**config.mk**
```make
export PLATFORM = asap7
export DESIGN_NAME = gray_hgrad
export DESIGN_NICKNAME = d
export VERILOG_FILES = /design/src/rtl/gray_hgrad.sv
export SDC_FILE = /design/constraint.sdc
export NUM_CORES = 1
export LEC_CHECK = 0
export ABC_AREA = 1
export BUFFER_PORTS_ARGS = -buffer_cell BUFx2_ASAP7_75t_R
export CORE_MARGIN = 1.5
export CORE_UTILIZATION = 40
export CORNER = TC
export DETAILED_ROUTE_END_ITERATION = 10
export PLACE_DENSITY = 0.61
export SLEW_MARGIN = 15
export SYNTH_ARGS = -nofsm -noshare
export SYNTH_HDL_FRONTEND = slang
export SYNTH_SLANG_ARGS = --single-unit
```
**constraint.sdc**
```tcl
# times in ps, capacitances in fF
create_clock -name clk_i -period 540 [get_ports clk_i]
set_input_delay 54 -clock clk_i [delete_from_list [all_inputs] [get_ports clk_i]]
set_output_delay 54 -clock clk_i [all_outputs]
set_load 2 [all_outputs]
```
**src/rtl/gray_hgrad.sv**
```systemverilog
// Horizontal-gradient stage for a gray pixel stream: |x - x_prev| per row,
// a threshold edge flag and row/frame position markers, one output register.
module gray_hgrad #(
    parameter int unsigned width_p      = 8,
    parameter int unsigned line_width_p = 640,
    parameter int unsigned height_p     = 480
) (
    input  logic               clk_i,
    input  logic               reset_i,
    input  logic               valid_i,
    input  logic [width_p-1:0] gray_i,
    output logic               ready_o,
    input  logic [width_p-1:0] threshold_i,
    output logic               valid_o,
    output logic [width_p-1:0] grad_o,
    output logic               edge_o,
    output logic               eol_o,
    output logic               sof_o,
    output logic               eof_o,
    input  logic               ready_i
);

    localparam int unsigned COL_W = (line_width_p > 1) ? $clog2(line_width_p) : 1;
    localparam int unsigned ROW_W = (height_p > 1) ? $clog2(height_p) : 1;
    localparam int unsigned DIF_W = width_p + 1;

    localparam logic [COL_W-1:0] COL_LAST = COL_W'(line_width_p - 1);
    localparam logic [ROW_W-1:0] ROW_LAST = ROW_W'(height_p - 1);

    logic [COL_W-1:0]   r_col;
    logic [ROW_W-1:0]   r_row;
    logic [width_p-1:0] r_prev;
    logic               r_valid;
    logic [width_p-1:0] r_grad;
    logic               r_edge;
    logic               r_eol;
    logic               r_sof;
    logic               r_eof;

    logic               w_accept;
    logic               w_col0;
    logic               w_eol;
    logic               w_sof;
    logic               w_eof;
    logic [DIF_W-1:0]   w_gray_x;
    logic [DIF_W-1:0]   w_prev_x;
    logic [DIF_W-1:0]   w_abs;
    logic [width_p-1:0] w_grad;
    logic               w_edge;

    // Skid-free output stage: accept whenever the output slot is free or draining
    assign ready_o  = ready_i | ~r_valid;
    assign w_accept = valid_i & ready_o;

    // Position flags and absolute difference for the pixel being accepted
    always_comb begin
        w_col0   = (r_col == '0);
        w_eol    = (r_col == COL_LAST);
        w_sof    = w_col0 && (r_row == '0);
        w_eof    = w_eol && (r_row == ROW_LAST);
        w_gray_x = DIF_W'(gray_i);
        w_prev_x = DIF_W'(r_prev);
        w_abs    = (w_gray_x >= w_prev_x) ? (w_gray_x - w_prev_x) : (w_prev_x - w_gray_x);
        w_grad   = w_col0 ? '0 : width_p'(w_abs);
        w_edge   = (w_grad > threshold_i);
    end

    // Column/row position and previous-pixel tracking, advanced only on accept
    always_ff @(posedge clk_i) begin
        if (reset_i) begin
            r_col  <= '0;
            r_row  <= '0;
            r_prev <= '0;
        end else if (w_accept) begin
            r_prev <= gray_i;
            if (w_eol) begin
                r_col <= '0;
                r_row <= (r_row == ROW_LAST) ? '0 : (r_row + ROW_W'(1));
            end else begin
                r_col <= r_col + COL_W'(1);
            end
        end
    end

    // Output register: load on accept, clear valid on drain, hold on stall
    always_ff @(posedge clk_i) begin
        if (reset_i) begin
            r_valid <= 1'b0;
            r_grad  <= '0;
            r_edge  <= 1'b0;
            r_eol   <= 1'b0;
            r_sof   <= 1'b0;
            r_eof   <= 1'b0;
        end else if (w_accept) begin
            r_valid <= 1'b1;
            r_grad  <= w_grad;
            r_edge  <= w_edge;
            r_eol   <= w_eol;
            r_sof   <= w_sof;
            r_eof   <= w_eof;
        end else if (ready_i) begin
            r_valid <= 1'b0;
        end
    end

    assign valid_o = r_valid;
    assign grad_o  = r_grad;
    assign edge_o  = r_edge;
    assign eol_o   = r_eol;
    assign sof_o   = r_sof;
    assign eof_o   = r_eof;

endmodule

```
==> flow_summary.yaml, run 1 <==
outcome:
  outcome: "finished clean"
detailed_routing:
  first_pass_iters: 2
  wirelength_um: 892
  routed-wl-m4_um: 31
  routed-wl-m3_um: 438
  first_iter_violations: 39
  drc_errors: 0
  ant_nets: 0
  m2_length_um: 387
  vias_per_cell: 6.259
  post_drt_wl_per_cell_um: 1.686
  vias: 3311
clock_network:
  postCtsSetupBuffers: 0
  root_buffer: "BUFx4"
  cts_tree: "done"
  cts_hold_buffers: 0
  numCtsBuffers: 5
  clock-sinks: 40
  clkLatencyLatePin_ps: 58
  cts.htree.levels: 2
  clk_pin_slew_ps: 26
  ctsResizeCount: 0
  clk_path_buf_depth: 2
power:
  p_int_mw: 0.1662
  p_per_area_mw_per_mm2: 5045
  ir_worst_vdd_v: 0.002766
  p_sw_mw: 0.1006
  p_clk_frac: 0.266
  p_total_mw: 0.2669
  power_frac_seq: 0.360
  switching_share: 0.3770
  power.leakage_nw: 41.99
  power_frac_comb: 0.374
synth:
  syn_inst: 420
  synthXorXnorAreaFrac: 0.06762
  post-synth-top-count-cell: "INVx1"
  synth_top_area_frac: 0.2426
  synth_top_flop_cell: "DFFHQNx1"
  synthSimpleGateAreaFrac: 0.2923
  synth.area.top_cells: "DFFHQNx1 (24%), AOI21x1 (9.7%), OAI21x1 (9.7%), NOR2x1 (7.5%), INVx1 (6.5%)"
  ys_warn_count: 1
  syn_nets: 442
  synth_comb_area_leader: "simple AND/OR/NAND/NOR gates"
  synth_largest_area_cell: "DFFHQNx1"
  synth_common_cells: "INVx1 (72), NOR2x1 (41), AOI21x1 (40), DFFHQNx1 (40), OAI21x1 (40)"
  syn-mean-instance-area_um2: 0.1145
  yosysSeqAreaShare: 0.2426
  synth_seq_cells: 40
  synthArstFlopShare: 0
  synth_cell_types: 34
  synth_fa_ha_area_frac: 0.01122
  synthesis.area_um2: 48.09
  synth-compound-area-share: 0.2911
setup_path:
  worstSetupEndpointType: "flip-flop"
  endpoint: "edge_o"
  cp_cell_sequence: "INVx1 -> FAx1 -> INVx1 -> OAI21x1 -> AOI21x1 -> NAND2x2 -> INVx2 -> OAI21x1 -> NAND2x1 -> INVx2 -> NOR2x1 -> NAND2x1 -> NOR2x1 -> AOI21x1 -> NAND2x1 -> AOI21x1"
  path_delay_family: "compound AO/OA/AOI/OAI gates"
  cpPeakStageDelay_ps: 81
  r2r-end: "edge_o"
  r2r-start: "r_prev[1]"
  worstSetupStartpointType: "flip-flop"
  cp-startpoint: "r_prev[1]"
  path_max_fanout: 5
  worst-path-buf-inv: 4
  path_depth: 16
  slowest_stage: "DFFHQNx1"
  path_class: "reg -> reg"
  r2r_setup_slack_ps: 96
  cp.required_ps: 584
  critPathArrivalTime_ps: 488
  rr_worst_depth: 16
timing:
  max_freq_mhz: 2253
  finalHoldViolations: 0
  period_needed_ps: 443.9
  slew_violations: 0
  worst_pin_slew_ps: 155.1
  slew-limit-headroom: 0.5154
  setup_viol: 0
  rsz0062_at_grt: "false"
  fin_tns_setup_ps: 0
  period_share: 0.8220
  finClkSkew_ps: 3.055
global_routing:
  grt_pass1_wl_mm: 1.513
  grtUsageTotal: 0.05836
  grt_max_degree: 26
  grt_pass1_vias: 3247
  grt_overflow: 0
layout:
  fillers: 652
  finalNetCount: 470
  drive_gt1_frac: 0.2695
  final_core_util: 0.4491
  seqCellArea_um2: 11.66
  antennaDiodeCount: 0
  multi_input_area_um2: 31.84
  synthToLayoutAreaGrowth_pct: 10.04
  fin_area_um2: 52.91
hold_path:
  min_path_type: "in -> reg"
  min_from: "gray_i[0]"
floorplanning:
  die-width_um: 13.96
  core_area_um2: 117.8
  rows: 40
  die-height_um: 13.96
  start_util: 0.4082
  dieArea_um2: 195.0
  io_pins: 34
job:
  cap_viol_max_count: 0
place:
  port_buffers: 33
  gp_congestion: 0.5308
  dpl_cell_area_um2: 51.77
  place_hpwl_um: 744.5
==> through the flow <==
stage | instances | setup slack, ps | hold slack, ps
after floorplan | 420 | 131.3 | 56.13
after global placement | 521 | 106.9 | 57.37
after detailed placement | 521 | 99.64 | 59.24
after CTS | 529 | 96.51 | 20.66
after global routing | 529 | 75.26 | 20.22
final | 529 | 96.11 | 22.45
==> registers in the layout, indices dropped and copies added, names as in the netlist <==
register / cells
valid_o: 1
sof_o: 1
edge_o: 1
r_row: 9
r_col: 10
eol_o: 1
grad_o: 8
r_prev: 8
eof_o: 1
==> layout make-up <==
cell class	instances	area share
clock buffer	6	0.01791
timing repair buffer	33	0.04547
inverter	78	0.06669
multi-input combinational	290	0.6018
tap	80	0.04409
clock inverter	2	0.003582
sequential	40	0.2204
==> layout by cell type, fill, tap and decap left out, types with 13 or more instances in the layout <==
master	n
AND3x1	17
AO21x1	13
AOI21x1	40
BUFx2	33
DFFHQNx1	40
INVx1	72
NAND2x1	35
NOR2x1	41
OA21x2	30
OAI21x1	40
XOR2x2	13
==> worst min path at each step <==
stage	cells after the start	endpoint	slack (ps)
floorplan	1	r_col[1]	56
global placement	1	r_col[1]	57
detailed placement	1	r_col[1]	59
CTS	2	r_prev[0]	21
global route	2	r_prev[0]	20
finish	2	r_prev[0]	22
==> power by group through the flow <==
stage | Sequential, mW | Clock, mW | Combinational (mW)
after global placement | 0.0998 | 0 | 0.100
after global routing | 0.0964 | 0.0743 | 0.106
after CTS | 0.0961 | 0.0721 | 0.101
final | 0.0961 | 0.0709 | 0.0999
after detailed placement | 0.0998 | 0 | 0.101
after floorplan | 0.0981 | 0 | 0.0887
==> routing by layer <==
metal	vias up	share of wire	GRT usage
M1	1394	-	-
M2	1802	0.43	0.1347
M3	85	0.49	0.1177
M4	30	0.035	0.009913
M5	0	0.039	0.02036
M6	0	0	0
M7	-	0	0
==> cells by family after synthesis <==
group | after synthesis
compound gates | 126
fa+ha+maj | 3
xor+xnor | 20
simple gates | 141
flops | 40
buf+inv | 90
Note: power is estimated with default switching activity, not from simulation.
==> inputs of run 2 (changes only) <==
--- a/config.mk
+++ b/config.mk
@@ -11,7 +11,7 @@
 export CORE_UTILIZATION = 40
 export CORNER = TC
 export DETAILED_ROUTE_END_ITERATION = 10
-export PLACE_DENSITY = 0.61
+export PLACE_DENSITY = 0.63
 export SLEW_MARGIN = 15
 export SYNTH_ARGS = -nofsm -noshare
 export SYNTH_HDL_FRONTEND = slang
==> constraint.sdc (replaced) <==
# times in ps, capacitances in fF
create_clock -name clk_i -period 380 [get_ports clk_i]
set_input_delay 38 -clock clk_i [delete_from_list [all_inputs] [get_ports clk_i]]
set_output_delay 38 -clock clk_i [all_outputs]
set_load 2 [all_outputs]
==> run 2 against run 1 <==
First-iteration DRC count is 7.7% lower. Global-route usage is 0.34 points higher. Wire length is 8.2% higher. Power is 55% higher. Largest cell class unchanged. Setup slack worse by 90 ps. Clock power is 54% higher.
==> flow_summary.yaml, run 2 (same netlist as run 1, synthesis figures left out) <==
detailed_routing:
  vias: 3610
  vias_per_cell: 6.235
  first_pass_iters: 2
  drc_errors: 0
  routed-wl-m3_um: 477
  ant_nets: 0
  m2_length_um: 396
  wirelength_um: 965
  post_drt_wl_per_cell_um: 1.667
  route.top_layer_used: "M5"
  first_iter_violations: 36
  routed-wl-m4_um: 52
timing:
  max_freq_mhz: 2671
  worst_pin_slew_ps: 170.0
  period_share: 0.9851
  rsz0062_at_grt: "true"
  setup_viol: 0
  fin_tns_setup_ps: 0
  slew_violations: 0
  finClkSkew_ps: 4.511
  period_needed_ps: 374.3
  finalHoldViolations: 0
  slew-limit-headroom: 0.4687
clock_network:
  clock-sinks: 40
  cts.htree.levels: 2
  root_buffer: "BUFx4"
  cts_tree: "done"
  clkLatencyLatePin_ps: 58
  numCtsBuffers: 5
  clk_path_buf_depth: 2
  cts_hold_buffers: 0
  clk_pin_slew_ps: 27
power:
  p_clk_frac: 0.263
  switching_share: 0.3573
  p_sw_mw: 0.1476
  power.leakage_nw: 49.05
  p_int_mw: 0.2654
  power_frac_seq: 0.327
  ir_worst_vdd_v: 0.003717
  p_total_mw: 0.4130
  power_frac_comb: 0.410
  p_per_area_mw_per_mm2: 7157
layout:
  drive_gt1_frac: 0.3527
  largest_reg_flops: 10
  top_register: "r_col"
  final_cell_mix: "INVx1 (71), BUFx3 (47), NOR2x1 (40), OAI21x1 (40), AOI21x1 (40)"
  reg.largest.list: "r_col x10, r_row x9"
  antennaDiodeCount: 0
  synthToLayoutAreaGrowth_pct: 20.01
  finalNetCount: 520
  final_common_cell: "INVx1"
floorplanning:
  dieArea_um2: 195.0
  rows: 40
  die-width_um: 13.96
  start_util: 0.4082
  die-height_um: 13.96
  io_pins: 34
  core_area_um2: 117.8
setup_path:
  worstSetupEndpointType: "flip-flop"
  cp_cell_sequence: "BUFx3 -> XOR2x2 -> NAND2x2 -> NOR2x1 -> AOI21x1 -> NAND2x2 -> INVx2 -> OAI21x1 -> NAND2x1 -> INVx2 -> NOR2x1 -> NAND2x1 -> NOR2x1 -> AOI21x1 -> NAND2x1 -> AOI21x1"
  path_class: "reg -> reg"
  path_max_fanout: 5
  critPathArrivalTime_ps: 418
  path_delay_family: "simple AND/OR/NAND/NOR gates"
  cp.required_ps: 424
  worstSetupStartpointType: "flip-flop"
  slowest_stage: "DFFHQNx2"
  worst-path-buf-inv: 3
  cpPeakStageDelay_ps: 69
place:
  gp_congestion: 0.5475
  place_hpwl_um: 790.4
  port_buffers: 33
outcome:
  outcome: "finished clean"
global_routing:
  grt_overflow: 0
  grt_max_degree: 25
  grt_pass1_wl_mm: 1.599
  grt_pass1_vias: 3515
  grtUsageTotal: 0.06180
job:
  cap_viol_max_count: 0
hold_path:
  min_path_type: "in -> reg"
[run 2: cell types whose count changed in the layout (fill, tap and decap cells not counted), sizes merged]
cell  previous run  this run
BUF             39        90
INV             80        79
[run 2: area by class of cell]
| type | instances | area (µm²) |
|---|---|---|
| fill | 644 | 60.10 |
| multi-input combinational | 290 | 31.96 |
| sequential | 40 | 11.69 |
| timing repair buffer | 83 | 6.955 |
| inverter | 78 | 3.543 |
| tap | 80 | 2.333 |
| clock buffer | 7 | 1.152 |
| clock inverter | 1 | 0.07290 |
[run 2: through the flow]
step | std cells | setup WS, ps | instance area, µm² | hold slack, ps | util
floorplan | 420 | -6.101 | 48.11 | 46.10 | -
global route | 579 | -8.059 | 57.71 | 5.689 | 0.4899
global placement | 563 | -8.489 | 55.48 | 57.84 | 0.4709
finish | 579 | 5.653 | 57.71 | 6.700 | 0.4899
detailed placement | 563 | -10.73 | 55.48 | 58.43 | 0.4709
CTS | 578 | 4.429 | 57.50 | 5.338 | 0.4881
[run 2: worst paths after layout]
check	startpoint	end	slack (ps)	depth (start not counted)
setup / recovery	r_prev[3]	edge_o	6	16
hold / removal	gray_i[0]	r_prev[0]	7	2
setup reg to reg	r_prev[3]	edge_o	6	16
hold reg to reg	r_col[1]	r_col[1]	58	1
[run 2: worst register-to-register path: stages (launching register included)]
cell	delay (ps)
DFFHQNx2	69
BUFx3	26
XOR2x2	44
NAND2x2	21
NOR2x1	25
AOI21x1	21
NAND2x2	20
INVx2	11
OAI21x1	14
NAND2x1	17
INVx2	14
NOR2x1	14
NAND2x1	13
NOR2x1	12
AOI21x1	15
NAND2x1	13
AOI21x1	12
[run 2: what timing repair did]
action / 4_1_cts / 5_1_grt
pin swaps: 3 / 5
setup buffers: 7 / 1
gates resized for setup: 1 / 2
gates cloned: 0 / 0
setup endpoints to repair: 1 / 1
[run 2: layer usage]
metal  vias up  track usage
M4          33      0.01133
M5           0      0.02077
M1        1494            -
M2        1940       0.1382
M3         143       0.1283
M6           0            0
M7           -            0
[run 2: power groups by stage]
stage	clock network (mW)	logic, mW	registers [mW]
4_1_cts	0.109	0.169	0.135
2_1_floorplan	0	0.126	0.139
5_1_grt	0.112	0.178	0.136
6_report	0.109	0.169	0.135
3_5_place_dp	0	0.164	0.141
3_3_place_gp	0	0.162	0.141
